<file path="config.mk">
export PLATFORM = asap7
export DESIGN_NAME = cla_pipe_addsub
export DESIGN_NICKNAME = d
export VERILOG_FILES = /design/src/rtl/cla_pkg.sv /design/src/rtl/cla_blk.sv /design/src/rtl/cla_pipe_addsub.sv
export SDC_FILE = /design/constraint.sdc
export NUM_CORES = 1
export LEC_CHECK = 0
export ABC_CLOCK_PERIOD_IN_PS = 560
export BUFFER_PORTS_ARGS = -buffer_cell BUFx2_ASAP7_75t_R
export CAP_MARGIN = 20
export CORE_ASPECT_RATIO = 0.5
export CORE_MARGIN = 1
export CORE_UTILIZATION = 50
export CORNER = TC
export CTS_CLUSTER_SIZE = 40
export DETAILED_ROUTE_END_ITERATION = 8
export PLACE_DENSITY = 0.74
export SYNTH_ARGS = -nofsm -noshare
export SYNTH_HDL_FRONTEND = slang
export SYNTH_SLANG_ARGS = --single-unit
</file>
<file path="constraint.sdc">
# times in ps, capacitances in fF
create_clock -name clk -period 560 [get_ports clk]
set_input_delay 0 -clock clk [delete_from_list [all_inputs] [get_ports clk]]
set_output_delay 0 -clock clk [all_outputs]
set_load 0.5 [all_outputs]
</file>
<file path="src/rtl/cla_pkg.sv">
// Shared constants and elaboration helpers for the pipelined carry-lookahead adder/subtractor.
package cla_pkg;

    localparam int CLA_BLK_DEF    = 4;
    localparam int CLA_STAGES_DEF = 2;

    typedef enum logic {
        MODE_ADD = 1'b0,
        MODE_SUB = 1'b1
    } cla_mode_e;

    function automatic int num_blocks(input int k, input int blk);
        return (k + blk - 1) / blk;
    endfunction

    function automatic int blocks_per_stage(input int n, input int stages);
        return (n + stages - 1) / stages;
    endfunction

    // STAGES must be at least 1 and no larger than the number of blocks.
    function automatic bit stages_legal(input int k, input int blk, input int stages);
        return (stages >= 1) && (stages <= num_blocks(k, blk));
    endfunction

endpackage

</file>
<file path="src/rtl/cla_blk.sv">
// Combinational BLK-bit carry-lookahead block: sum, group generate/propagate,
// and the carry into bit TOP_BIT (the block's top meaningful bit).
module cla_blk #(
    parameter int BLK     = 4,
    parameter int TOP_BIT = BLK - 1
) (
    input  logic [BLK-1:0] a,
    input  logic [BLK-1:0] b,
    input  logic           cin,
    output logic [BLK-1:0] sum,
    output logic           g,
    output logic           p,
    output logic           c_top
);

    logic [BLK-1:0] gb;
    logic [BLK-1:0] pb;
    logic [BLK-1:0] c;
    logic [1:0]     gp;
    logic [1:0]     gp_all;

    // Returns {generate, propagate} of the bit group 0..hi.
    function automatic logic [1:0] group_gp(input logic [BLK-1:0] gv,
                                            input logic [BLK-1:0] pv,
                                            input int hi);
        logic gg;
        logic pp;
        gg = 1'b0;
        pp = 1'b1;
        for (int j = 0; j <= hi; j++) begin
            gg = gv[j] | (pv[j] & gg);
            pp = pp & pv[j];
        end
        return {gg, pp};
    endfunction

    assign gb = a & b;
    assign pb = a ^ b;

    always_comb begin
        gp   = '0;
        c    = '0;
        c[0] = cin;
        for (int i = 1; i < BLK; i++) begin
            gp   = group_gp(gb, pb, i - 1);
            c[i] = gp[1] | (gp[0] & cin);
        end
    end

    assign gp_all = group_gp(gb, pb, BLK - 1);
    assign g      = gp_all[1];
    assign p      = gp_all[0];
    assign sum    = pb ^ c;
    assign c_top  = c[TOP_BIT];

endmodule

</file>
<file path="src/rtl/cla_pipe_addsub.sv">
// Pipelined carry-lookahead adder/subtractor with valid/ready backpressure.
// Define CLA_PIPE_OVF_EN to add the registered signed-overflow output ovf.
module cla_pipe_addsub
    import cla_pkg::*;
#(
    parameter int K      = 32,
    parameter int BLK    = CLA_BLK_DEF,
    parameter int STAGES = CLA_STAGES_DEF
) (
    input  logic         clk,
    input  logic         rst,
    input  logic         in_valid,
    output logic         in_ready,
    input  logic [K-1:0] a,
    input  logic [K-1:0] b,
    input  logic         cin,
    input  logic         sub,
    output logic         out_valid,
    input  logic         out_ready,
    output logic [K-1:0] sum,
    output logic         cout
`ifdef CLA_PIPE_OVF_EN
    ,
    output logic         ovf
`endif
);

    localparam int N        = num_blocks(K, BLK);
    localparam int BPS      = blocks_per_stage(N, STAGES);
    localparam int KP       = N * BLK;
    localparam int LS       = (N - 1) / BPS;
    localparam int LAST_TOP = (K - 1) % BLK;

    if (!stages_legal(K, BLK, STAGES)) begin : g_bad_stages
        $error("cla_pipe_addsub: STAGES must lie in 1..ceil(K/BLK)");
    end

    logic [KP-1:0]  a_p     [STAGES];
    logic [KP-1:0]  b_p     [STAGES];
    logic [KP-1:0]  sum_p   [STAGES];
    logic           c_p     [STAGES];
    logic           cout_p  [STAGES];
    logic           vld_p   [STAGES];

    logic [KP-1:0]  st_a    [STAGES];
    logic [KP-1:0]  st_b    [STAGES];
    logic [KP-1:0]  st_sum  [STAGES];
    logic           st_c    [STAGES];
    logic           st_cout [STAGES];
    logic           st_vld  [STAGES];

    logic [KP-1:0]  nx_sum  [STAGES];
    logic           nx_c    [STAGES];
    logic           nx_cout [STAGES];

    logic [BLK-1:0] blk_sum  [N];
    logic           blk_g    [N];
    logic           blk_p    [N];
    logic           blk_cin  [N];
    logic           blk_ctop [N];

    logic [K-1:0]   b_eff;
    logic           advance;
    logic           carry;
    logic           top_a;
    logic           top_b;
    logic           unused_tail;

`ifdef CLA_PIPE_OVF_EN
    logic           ovf_p   [STAGES];
    logic           st_ovf  [STAGES];
    logic           nx_ovf  [STAGES];
`endif

    // The whole pipe moves together; a held output freezes every stage.
    assign advance  = !vld_p[STAGES-1] || out_ready;
    assign in_ready = advance;

    // Stage inputs: effective operands enter stage 0, later stages read the previous registers.
    always_comb begin
        b_eff      = (sub == MODE_SUB) ? ~b : b;
        st_a[0]    = KP'(a);
        st_b[0]    = KP'(b_eff);
        st_sum[0]  = '0;
        st_c[0]    = (sub == MODE_SUB) ? ~cin : cin;
        st_cout[0] = 1'b0;
        st_vld[0]  = in_valid;
`ifdef CLA_PIPE_OVF_EN
        st_ovf[0]  = 1'b0;
`endif
        for (int s = 1; s < STAGES; s++) begin
            st_a[s]    = a_p[s-1];
            st_b[s]    = b_p[s-1];
            st_sum[s]  = sum_p[s-1];
            st_c[s]    = c_p[s-1];
            st_cout[s] = cout_p[s-1];
            st_vld[s]  = vld_p[s-1];
`ifdef CLA_PIPE_OVF_EN
            st_ovf[s]  = ovf_p[s-1];
`endif
        end
    end

    for (genvar n = 0; n < N; n++) begin : g_blk
        localparam int S = n / BPS;
        cla_blk #(
            .BLK     (BLK),
            .TOP_BIT ((n == N - 1) ? LAST_TOP : BLK - 1)
        ) u_blk (
            .a     (st_a[S][n*BLK +: BLK]),
            .b     (st_b[S][n*BLK +: BLK]),
            .cin   (blk_cin[n]),
            .sum   (blk_sum[n]),
            .g     (blk_g[n]),
            .p     (blk_p[n]),
            .c_top (blk_ctop[n])
        );
    end

    // Block carries ripple through group G/P inside a stage; each stage starts from its registered carry.
    always_comb begin
        carry = 1'b0;
        for (int s = 0; s < STAGES; s++) begin
            nx_c[s] = st_c[s];
        end
        for (int n = 0; n < N; n++) begin
            if (n % BPS == 0) begin
                carry = st_c[n / BPS];
            end
            blk_cin[n]    = carry;
            carry         = blk_g[n] | (blk_p[n] & carry);
            nx_c[n / BPS] = carry;
        end
    end

    always_comb begin
        for (int s = 0; s < STAGES; s++) begin
            nx_sum[s] = st_sum[s];
        end
        for (int n = 0; n < N; n++) begin
            nx_sum[n / BPS][n*BLK +: BLK] = blk_sum[n];
        end
    end

    // Carry into bit K comes from the bit K-1 inputs and the carry into it, so padding never masks it.
    always_comb begin
        top_a = st_a[LS][K-1];
        top_b = st_b[LS][K-1];
        for (int s = 0; s < STAGES; s++) begin
            nx_cout[s] = st_cout[s];
`ifdef CLA_PIPE_OVF_EN
            nx_ovf[s]  = st_ovf[s];
`endif
        end
        nx_cout[LS] = (top_a & top_b) | ((top_a ^ top_b) & blk_ctop[N-1]);
`ifdef CLA_PIPE_OVF_EN
        nx_ovf[LS]  = blk_ctop[N-1] ^ nx_cout[LS];
`endif
    end

    // Stage registers: sum slice, outgoing carry and skewed operands per stage.
    always_ff @(posedge clk) begin
        if (rst) begin
            for (int s = 0; s < STAGES; s++) begin
                vld_p[s]  <= 1'b0;
                a_p[s]    <= '0;
                b_p[s]    <= '0;
                sum_p[s]  <= '0;
                c_p[s]    <= 1'b0;
                cout_p[s] <= 1'b0;
`ifdef CLA_PIPE_OVF_EN
                ovf_p[s]  <= 1'b0;
`endif
            end
        end else if (advance) begin
            for (int s = 0; s < STAGES; s++) begin
                vld_p[s]  <= st_vld[s];
                a_p[s]    <= st_a[s];
                b_p[s]    <= st_b[s];
                sum_p[s]  <= nx_sum[s];
                c_p[s]    <= nx_c[s];
                cout_p[s] <= nx_cout[s];
`ifdef CLA_PIPE_OVF_EN
                ovf_p[s]  <= nx_ovf[s];
`endif
            end
        end
    end

    assign out_valid = vld_p[STAGES-1];
    assign sum       = sum_p[STAGES-1][K-1:0];
    assign cout      = cout_p[STAGES-1];
`ifdef CLA_PIPE_OVF_EN
    assign ovf       = ovf_p[STAGES-1];
`endif

    // Final-stage operand copies, padded sum bits and inner-block top carries have no consumer.
    always_comb begin
        unused_tail = ^{a_p[STAGES-1], b_p[STAGES-1], sum_p[STAGES-1], c_p[STAGES-1]};
        for (int n = 0; n < N; n++) begin
            unused_tail = unused_tail ^ blk_ctop[n];
        end
    end

endmodule

</file>
==> results of run 1 <==
==> registers in the layout (all words and copies together) (netlist names) <==
| register | count |
|---|---|
| sum_p | 48 |
| c_p | 1 |
| vld_p | 2 |
| cout_p | 1 |
| b_p | 16 |
| a_p | 16 |
==> cell usage after synthesis, types with 3 or more instances <==
cell / count / area [sq um]
AND2x2: 19 / 1.66
AND3x1: 6 / 0.525
AO21x1: 19 / 1.66
AO221x1: 4 / 0.583
AOI21x1: 5 / 0.583
BUFx2: 29 / 2.11
DFFHQNx1: 84 / 24.5
FAx1: 14 / 2.86
INVx1: 63 / 2.76
MAJx2: 17 / 2.23
NAND2x1: 66 / 5.77
NOR2x1: 9 / 0.787
OA211x2: 75 / 8.75
OA22x2: 3 / 0.437
OAI22x1: 4 / 0.583
OR2x2: 16 / 1.40
OR3x1: 6 / 0.525
XNOR2x2: 38 / 6.09
XOR2x2: 31 / 4.97
==> through the flow <==
step / util / power, mW / cells / setup slack, ps
floorplan: - / 0.350 / 519 / 49.3
global placement: 0.576 / 0.379 / 658 / 34.0
detailed placement: 0.576 / 0.380 / 658 / 27.7
CTS: 0.628 / 0.499 / 746 / 28.2
global route: 0.629 / 0.513 / 747 / 16.1
finish: 0.629 / 0.497 / 747 / 31.0
==> worst min-delay path: cells and delay by family <==
| kind | cells | cell delay (ps) |
|---|---|---|
| AO/OA/AOI/OAI | 1 | 8 |
| buffers and inverters | 4 | 75 |
==> area by class of cell <==
class                      count  area [sq um]
inverter                      64          2.86
multi-input combinational    341          41.0
clock inverter                 3         0.219
fill                         715          50.3
tap                           60          1.75
clock buffer                  13          1.57
timing repair buffer         182          13.4
sequential                    84          24.5
==> kinds of logic (layout without fill, tap and decap cells) <==
kind of cell,after synthesis,after routing,share of synthesized area
fa+ha+maj,31,31,0.0722
buf+inv,94,262,0.0719
compound gates,117,117,0.196
flops,84,84,0.347
xor+xnor,70,70,0.159
simple gates,123,123,0.154
==> cell usage in the layout, fill, tap and decap left out, types with 2 or more instances in the layout <==
cell type,instances
AND3x1,6
OR3x1,6
INVx3,4
BUFx3,4
XOR2x2,31
OA22x2,3
DFFHQNx1,84
OR2x2,16
MAJx2,17
NAND2x1,66
AND2x2,19
BUFx2,180
FAx1,14
XNOR2x2,38
OA211x2,75
AO21x1,19
AO221x1,4
BUFx4,9
AOI21x1,5
NOR2x1,9
INVx2,2
INVx1,61
OAI22x1,4
==> final timing paths <==
| kind | slack [ps] | from | depth (start not counted) | to |
|---|---|---|---|---|
| max | 31 | b_p[0][16]$_SDFFCE_PN0P_ | 16 | sum_p[0][63]$_SDFFCE_PN0P_ |
| min | 4 | rst | 5 | vld_p[0][1]$_SDFFCE_PN0P_ |
| max reg2reg | 31 | b_p[0][16]$_SDFFCE_PN0P_ | 16 | sum_p[0][63]$_SDFFCE_PN0P_ |
| min reg2reg | 52 | sum_p[0][62]$_SDFFCE_PN0P_ | 1 | sum_p[0][62]$_SDFFCE_PN0P_ |
==> where the power goes <==
group / internal [mW] / switching (mW)
Clock: 0.0541 / 0.0607
Combinational: 0.0973 / 0.0611
Sequential: 0.208 / 0.0158
==> layer usage <==
metal / up-vias / GRT usage
M5: 0 / 0.0299
M3: 214 / 0.157
M4: 73 / 0.0294
M1: 2008 / -
M6: 0 / 0
M2: 2636 / 0.177
M7: - / 0
==> metrics.txt, run 1 <==
status=finished, final reports clean; Worst setup SP type=flop; H-tree depth=3; drt wl/cell=approximately 1.7 um; Crit-path slowest cell=DFFHQNx1; mapped cell area=around 70 sq um; Worst Hold Class=in -> reg; crit-path most repeated cell=MAJx2; Final Hold Viols=0; DRC violations left=0; Syn Nets=603; kind of critical path=reg -> reg; DIE AREA=slightly below 200 sq um; Vias=roughly 4900; crit-path max cell delay=~71 ps; async set-or-reset flop fraction in the synthesized netlist=0; clk_skew=4.07 ps; sequential element share of the synthesized area=0.347; Max Cap Viol=0; Worst Path Buf+Inv=2; NumNets Final=approximately 770; vias in the first global route=4741; cell breakdown of the critical path=MAJx2 > MAJx2 > INVx1 > FAx1 > INVx1 > FAx1 > MAJx2 > MAJx2 > AO211x2 > AO31x2 > OR3x1 > NAND2x1 > MAJx2 > FAx1 > NAND2x1 > OA211x2; endpoints failing setup=0; antenna cells=0; cells after synthesis=519; root buf cell=BUFx4; hpwl dp=approximately 890 um; DR iter-0 viols=around 130; Yosys reg bits=84; Final Max Tran Viols=0; setup TNS=0 ps; grt total ovfl=0; number of port buffers=104; max layer used=M5; PwrDens=roughly 6000 nW/um^2; Final Cycle Share=0.945; post_cts resized=0; Synth-to-Final Area Change=20.9%; Peak supply drop=roughly 1500 uV; area of the core=~140 sq um; RSZ-0062 raised after global routing=false; Longest Clk Path Bufs=2; placed cell area=a little under 80 sq um; FP Rows=30; Routed Antenna Nets=0; Crit path required time=about 600 ps; Ys Warns=1; drt total wl=between 1 and 1.5 mm; synthesized area per cell=between 0.1 and 0.15 sq um; CTS tree=built; # IOs=between 100 and 150; Design Area, Final=between 80 and 90 sq um; Worst-Margin Slew=roughly 150 ps; Fin Hold WS=between 3 and 4 ps; setup bufs post-CTS=0; M2 WL=511 um; Post-CTS Hold Buffers=72; Clk Latency, worst-skew pair=around 64 ps; clock slew at reported path FFs=24 ps; Die Span X=approximately 19 um; Synth Flop Type=DFFHQNx1; drt pass-1 iters=4; arrival time worst endpoint=about 580 ps; GRT Util Overall=0.0805; family with the most delay on the worst path=adder cells; first-pass GRT wire length=between 2 and 2.5 mm; Pleak=just over 70 nW; M4 WL post-DR=between 100 and 150 um; Final Critical Period=around 530 ps; Clock Sinks=84; post-synth cell types=30; vias per cell=6.60; Relative slew margins=0.528; fmax=1890 MHz; Placer Congestion=about 0.53; ratio of cells with drive above 1 in the final layout=0.588; Die Ht=a little over 10 um; endpoint type of the worst setup path=flop; Initial Util=0.520; largest net degree at the start of global routing=86; Worst Path Max Fanout=3; DR WL M3=roughly 580 um; cts bufs inserted=9
No activity file was read; power rests on OpenSTA's default activity.
==> run 2, diff against run 1 <==
--- a/config.mk
+++ b/config.mk
@@ -10,11 +10,12 @@
 export CAP_MARGIN = 20
 export CORE_ASPECT_RATIO = 0.5
 export CORE_MARGIN = 1
-export CORE_UTILIZATION = 50
+export CORE_UTILIZATION = 51
 export CORNER = TC
 export CTS_CLUSTER_SIZE = 40
 export DETAILED_ROUTE_END_ITERATION = 8
-export PLACE_DENSITY = 0.74
+export PLACE_DENSITY = 0.75
+export SLEW_MARGIN = 40
 export SYNTH_ARGS = -nofsm -noshare
 export SYNTH_HDL_FRONTEND = slang
 export SYNTH_SLANG_ARGS = --single-unit
==> run 2 against run 1 <==
  * Non-clock buffer count up 2
  * Critical path depth unchanged
  * Combinational power barely moved
  * Sequential power about the same
  * Via count grew 0.61%
  * Global-route usage grew 0.17 points
  * Power is 7.3% higher
  * Fmax fell by 0.69%
  * Setup slack worse by 3.7 ps
  * Clock skew up 0.45 ps
  * Final area increased by 1.0%
==> metrics.txt, run 2 (synthesis gave the netlist of run 1 again) <==
clock slew at reported path FFs=26 ps (was 24 ps); net switching power=0.141 mW (was 0.138 mW); Die Ht=10.3 um (was 10.4 um); endpoint type of the worst setup path=flop (unchanged); RSZ-0062 raised after global routing=false (unchanged); Crit path required time=613 ps (was 611 ps); Design Area, Final=86.1 sq um (was 85.2 sq um); switching share of power=0.265 (was 0.277); internal power=0.392 mW (was 0.359 mW); number of port buffers=104 (unchanged); vias per cell=6.62 (was 6.60); ratio of cells with drive above 1 in the final layout=0.589 (was 0.588); Worst Path Max Fanout=3 (unchanged); Peak supply drop=3840 uV (was 1540 uV); Layout Utilization=0.641 (was 0.629); DRC violations left=0 (unchanged); hpwl dp=880 um (was 890 um); Seq pwr share=0.419 (was 0.450); status=finished, final reports clean (unchanged); drt pass-1 iters=4 (unchanged); FP Rows=30 (unchanged); Initial Util=0.525 (was 0.520); Max Cap Viol=0 (unchanged); DIE AREA=192 sq um (was 195 sq um); arrival time worst endpoint=585 ps (was 580 ps); DR WL M3=588 um (was 581 um); H-tree depth=3 (unchanged); PwrDens=6190 nW/um^2 (was 5830 nW/um^2); max reg flops=48 (unchanged); vias in the first global route=4811 (was 4741); Fill cells=712 (was 715); Relative slew margins=0.476 (was 0.528); Die Span X=18.6 um (was 18.8 um); most frequent cells in the layout=180 x BUFx2, 84 x DFFHQNx1, 75 x OA211x2 (unchanged); Clock Sinks=84 (unchanged); Gate power share=0.299 (was 0.319); largest net degree at the start of global routing=86 (unchanged); GRT Util Overall=0.0821 (was 0.0805); endpoints failing setup=0 (unchanged); drt wl/cell=1.70 um (about the same); Worst-Margin Slew=168 ps (was 151 ps); first-pass GRT wire length=2.08 mm (about the same); Final Max Tran Viols=0 (unchanged); Worst Hold Class=in -> reg (unchanged); Clk Latency, worst-skew pair=65 ps (was 64 ps); # IOs=105 (unchanged); commonest non-fill, non-tap cell in the layout=BUFx2 (unchanged); antenna cells=0 (unchanged); Clock power frac=0.282 (was 0.231); Final Cycle Share=0.951 (was 0.945); Longest Clk Path Bufs=2 (unchanged); Routed Antenna Nets=0 (unchanged); area occupied by multi-input gates=41.0 sq um (unchanged); Final Critical Period=533 ps (was 529 ps); Synth-to-Final Area Change=22.1% (was 20.9%); M2 WL=506 um (was 511 um); Placer Congestion=0.526 (was 0.528); drt total wl=1.27 mm (about the same); Vias=4961 (was 4931); setup TNS=0 ps (unchanged); placed cell area=78.1 sq um (unchanged); Place WS=29.1 ps (was 27.7 ps); cts bufs inserted=9 (unchanged); area of the core=134 sq um (was 136 sq um); NumNets Final=768 (was 766); DR iter-0 viols=139 (was 132); M4 WL post-DR=102 um (was 104 um); CTS tree=built (unchanged); Biggest register=sum_p (unchanged); root buf cell=BUFx4 (unchanged); grt total ovfl=0 (unchanged); post_cts resized=0 (unchanged); Worst setup SP type=flop (unchanged); kind of critical path=reg -> reg (unchanged); Pwr Total=0.533 mW (was 0.497 mW); Setup WS post-layout=27.4 ps (was 31.0 ps); Final Hold Viols=0 (unchanged); clk_skew=4.52 ps (was 4.07 ps); fmax=1880 MHz (was 1890 MHz); Sequential cell area=24.5 sq um (unchanged); biggest regs=sum_p: 48 flops, a_p: 16 flops, b_p: 16 flops (unchanged); Pleak=72.0 nW (was 70.6 nW)
==> run 2: cell count changes in the layout (fill, tap and decap cells not counted), sizes merged <==
cell and delta:
BUF +2
==> run 2: what timing repair did <==
item                                   CTS  global route
setup buffers                            0             0
hold buffers                            75             0
endpoints found under the hold margin   48             0
setup endpoints to repair                0             0
==> run 2: final cells by class <==
cell class / count / share of cell area
multi-input cells: 341 / 0.476
flip-flops and latches: 84 / 0.284
clock inverters: 3 / 0.00254
well taps: 60 / 0.0203
clock buffers: 13 / 0.0267
repair buffers: 184 / 0.157
inverters: 64 / 0.0332
==> run 2: worst max-delay path: stages (launching register included) <==
cell	delay, ps
DFFHQNx1	72
MAJx2	40
MAJx2	28
INVx1	13
FAx1	19
INVx1	19
FAx1	34
MAJx2	38
MAJx2	33
AO211x2	28
AO31x2	22
OR3x1	30
NAND2x1	21
MAJx2	30
FAx1	46
NAND2x1	18
OA211x2	29
==> run 2: power by group through the flow <==
stage	combinational [mW]	sequential, mW	clock, mW
2_1_floorplan	0.121	0.229	0
3_3_place_gp	0.148	0.231	0
6_report	0.159	0.223	0.150
3_5_place_dp	0.149	0.231	0
5_1_grt	0.168	0.225	0.158
4_1_cts	0.160	0.223	0.152
==> run 2: stage by stage <==
stage | cells | hold slack [ps]
after floorplan | 519 | -5.29
after global placement | 658 | 24.0
after detailed placement | 658 | 24.0
after CTS | 749 | 2.22
after global routing | 749 | 0.802
final | 749 | 3.57
==> run 2: routing by layer <==
layer	vias up	share of wire	track usage
M1	2012	-	-
M2	2672	0.40	0.180
M3	203	0.46	0.157
M4	74	0.080	0.0324
M5	0	0.059	0.0334
M6	0	0	0
M7	-	0	0
==> run 2: worst paths after layout <==
| check | depth (start not counted) | slack (ps) | from | endpoint |
|---|---|---|---|---|
| worst max register to register | 16 | 27 | b_p[0][16]$_SDFFCE_PN0P_ | sum_p[0][63]$_SDFFCE_PN0P_ |
| worst max-delay path | 16 | 27 | b_p[0][16]$_SDFFCE_PN0P_ | sum_p[0][63]$_SDFFCE_PN0P_ |
| worst min-delay path | 4 | 4 | a[19] | a_p[0][19]$_SDFFCE_PN0P_ |
| worst min register to register | 1 | 52 | sum_p[0][62]$_SDFFCE_PN0P_ | sum_p[0][62]$_SDFFCE_PN0P_ |
==> run 3, diff against run 2 <==
--- a/config.mk
+++ b/config.mk
@@ -8,7 +8,6 @@
 export ABC_CLOCK_PERIOD_IN_PS = 560
 export BUFFER_PORTS_ARGS = -buffer_cell BUFx2_ASAP7_75t_R
 export CAP_MARGIN = 20
-export CORE_ASPECT_RATIO = 0.5
 export CORE_MARGIN = 1
 export CORE_UTILIZATION = 51
 export CORNER = TC
==> run 3 against run 2 <==
  * Flip-flop and latch count is the same
  * Utilization shrank 0.18 points
  * Register-to-register slack is essentially flat
  * Critical path depth is the same
  * Power shrank 4.7%
  * Wire length grew 1.0%
  * Clock skew grew 0.63 ps
  * Fmax is essentially flat
  * Combinational power is essentially flat
  * Final area grew 1.0%
  * Clock power shrank 17%
  * Die area shrank 1.5%
  * Critical path type unchanged
  * Critical endpoint unchanged
==> metrics.txt, run 3 (synthesis gave the netlist of run 1 again) <==
status=finished, final reports clean (unchanged); Biggest register=sum_p (unchanged); post_cts resized=0 (unchanged); Initial Util=0.518 (was 0.525); crit-path most repeated cell=MAJx2 (unchanged); net switching power=0.138 mW (was 0.141 mW); internal power=0.370 mW (was 0.392 mW); Worst setup SP type=flop (unchanged); PwrDens=5840 nW/um^2 (was 6190 nW/um^2); # IOs=105 (unchanged); Placer Congestion=0.541 (was 0.526); cell breakdown of the critical path=MAJx2 > MAJx2 > INVx1 > FAx1 > INVx1 > FAx1 > MAJx2 > MAJx2 > AO211x2 > AO31x2 > OR3x1 > NAND2x1 > MAJx2 > FAx1 > NAND2x1 > OA211x2 (unchanged); family with the most delay on the worst path=adder cells (unchanged); arrival time worst endpoint=586 ps (was 585 ps); endpoint type of the worst setup path=flop (unchanged); area of the core=136 sq um (was 134 sq um); M4 WL post-DR=95 um (was 102 um); Die Span X=13.8 um (was 18.6 um); CTS tree=built (unchanged); Design Area, Final=87.0 sq um (was 86.1 sq um); Max Cap Viol=0 (unchanged); first-pass GRT wire length=2.13 mm (was 2.08 mm); M2 WL=496 um (was 506 um); clk_skew=5.16 ps (was 4.52 ps); Seq pwr share=0.440 (was 0.419); most frequent cells in the layout=181 x BUFx2, 84 x DFFHQNx1, 75 x OA211x2 (was 180 x BUFx2, 84 x DFFHQNx1, 75 x OA211x2); Peak supply drop=2110 uV (was 3840 uV); H-tree depth=3 (unchanged); RSZ-0062 raised after global routing=false (unchanged); ratio of cells with drive above 1 in the final layout=0.590 (was 0.589); placed cell area=78.8 sq um (was 78.1 sq um); largest net degree at the start of global routing=80 (was 86); drt pass-1 iters=4 (unchanged); switching share of power=0.271 (was 0.265); Gate power share=0.315 (was 0.299); fmax=1880 MHz (about the same); number of port buffers=104 (unchanged); Clk Latency, worst-skew pair=65 ps (about the same); Worst-Margin Slew=153 ps (was 168 ps); max reg flops=48 (unchanged); NumNets Final=771 (was 768); Pleak=72.7 nW (was 72.0 nW); kind of critical path=reg -> reg (unchanged); Die Ht=13.8 um (was 10.3 um); endpoints failing setup=0 (unchanged); Fill cells=647 (was 712); Clock power frac=0.245 (was 0.282); crit-path max cell delay=71 ps (was 72 ps); antenna cells=0 (unchanged); grt total ovfl=0 (unchanged); DR iter-0 viols=100 (was 139); biggest regs=sum_p: 48 flops, a_p: 16 flops, b_p: 16 flops (unchanged); Longest Clk Path Bufs=2 (unchanged); root buf cell=BUFx4 (unchanged); Vias=4940 (was 4961); DR WL M3=619 um (was 588 um); Worst Hold Class=in -> reg (unchanged); Synth-to-Final Area Change=23.4% (was 22.1%); clock slew at reported path FFs=24 ps (was 26 ps); commonest non-fill, non-tap cell in the layout=BUFx2 (unchanged); Final Max Tran Viols=0 (unchanged); Routed Antenna Nets=0 (unchanged); vias per cell=6.36 (was 6.62); Crit path required time=613 ps (about the same); Crit-path slowest cell=DFFHQNx1 (unchanged); cts bufs inserted=9 (unchanged); Worst Path Max Fanout=3 (unchanged); Relative slew margins=0.521 (was 0.476); Worst Path Buf+Inv=2 (unchanged); setup TNS=0 ps (unchanged); Final Cycle Share=0.952 (was 0.951); Clock Sinks=84 (unchanged); Final Hold Viols=0 (unchanged); DRC violations left=0 (unchanged); FP Rows=43 (was 30); GRT Util Overall=0.0845 (was 0.0821); hpwl dp=900 um (was 880 um); Final Critical Period=533 ps (about the same); drt wl/cell=1.65 um (was 1.70 um); drt total wl=1.29 mm (was 1.27 mm); r2r setup slk=27 ps (about the same); DIE AREA=189 sq um (was 192 sq um); vias in the first global route=4886 (was 4811)
==> run 3: cell count changes in the layout (fill, tap and decap cells not counted), sizes merged <==
cell	previous run	this run
INV	67	66
BUF	197	200
==> run 3: area by class of cell <==
class                   instances  area (sq um)  area share
multi-input cells             341          41.0       0.471
flip-flops and latches         84          24.5       0.282
repair buffers                187          14.2       0.163
inverters                      64          2.86      0.0328
well taps                      86          2.51      0.0288
clock buffers                  13          1.84      0.0211
clock inverters                 2         0.146     0.00168
==> run 3: what timing repair did <==
| action | CTS | global route |
|---|---|---|
| setup buffers | 0 | 0 |
| hold buffers | 71 | 5 |
| endpoints found under the hold margin | 47 | 5 |
==> run 3: final timing paths <==
check / startpoint / end / depth (start not counted)
worst max-delay path: b_p[0][16]$_SDFFCE_PN0P_ / sum_p[0][63]$_SDFFCE_PN0P_ / 16
worst min-delay path: a[10] / sum_p[0][11]$_SDFFCE_PN0P_ / 4
worst max register to register: b_p[0][16]$_SDFFCE_PN0P_ / sum_p[0][63]$_SDFFCE_PN0P_ / 16
worst min register to register: sum_p[0][58]$_SDFFCE_PN0P_ / sum_p[0][58]$_SDFFCE_PN0P_ / 1
==> run 3: per-stage QoR <==
step	hold WS, ps	setup slack [ps]	utilization	cells	power, mW
2_1_floorplan	-5.29	49.3	-	519	0.350
3_5_place_dp	21.8	22.4	0.580	684	0.381
3_3_place_gp	20.8	30.0	0.579	684	0.379
5_1_grt	0.169	12.4	0.640	777	0.524
6_report	3.80	27.1	0.640	777	0.508
4_1_cts	0.0382	25.6	0.632	770	0.509
==> run 3: per-layer routing <==
| layer | GRT usage | up-vias | part of all wire |
|---|---|---|---|
| M1 | - | 2016 | - |
| M7 | 0 | - | 0 |
| M6 | 0 | 0 | 0 |
| M5 | 0.0393 | 0 | 0.058 |
| M3 | 0.167 | 232 | 0.48 |
| M4 | 0.0278 | 67 | 0.074 |
| M2 | 0.180 | 2625 | 0.39 |
==> run 3: tightest hold or removal path, delay by kind of cell <==
family / cells / cell delay [ps]
AOI/OAI and AO/OA: 2 / 44
buffers and inverters: 1 / 22
xor gates and xnor gates: 1 / 16
==> run 3: power by group through the flow <==
stage          logic, mW  registers (mW)  clock network (mW)
2_1_floorplan      0.121           0.229                   0
3_3_place_gp       0.148           0.231                   0
3_5_place_dp       0.150           0.231                   0
4_1_cts            0.159           0.224               0.126
5_1_grt            0.168           0.225               0.132
6_report           0.160           0.224               0.125
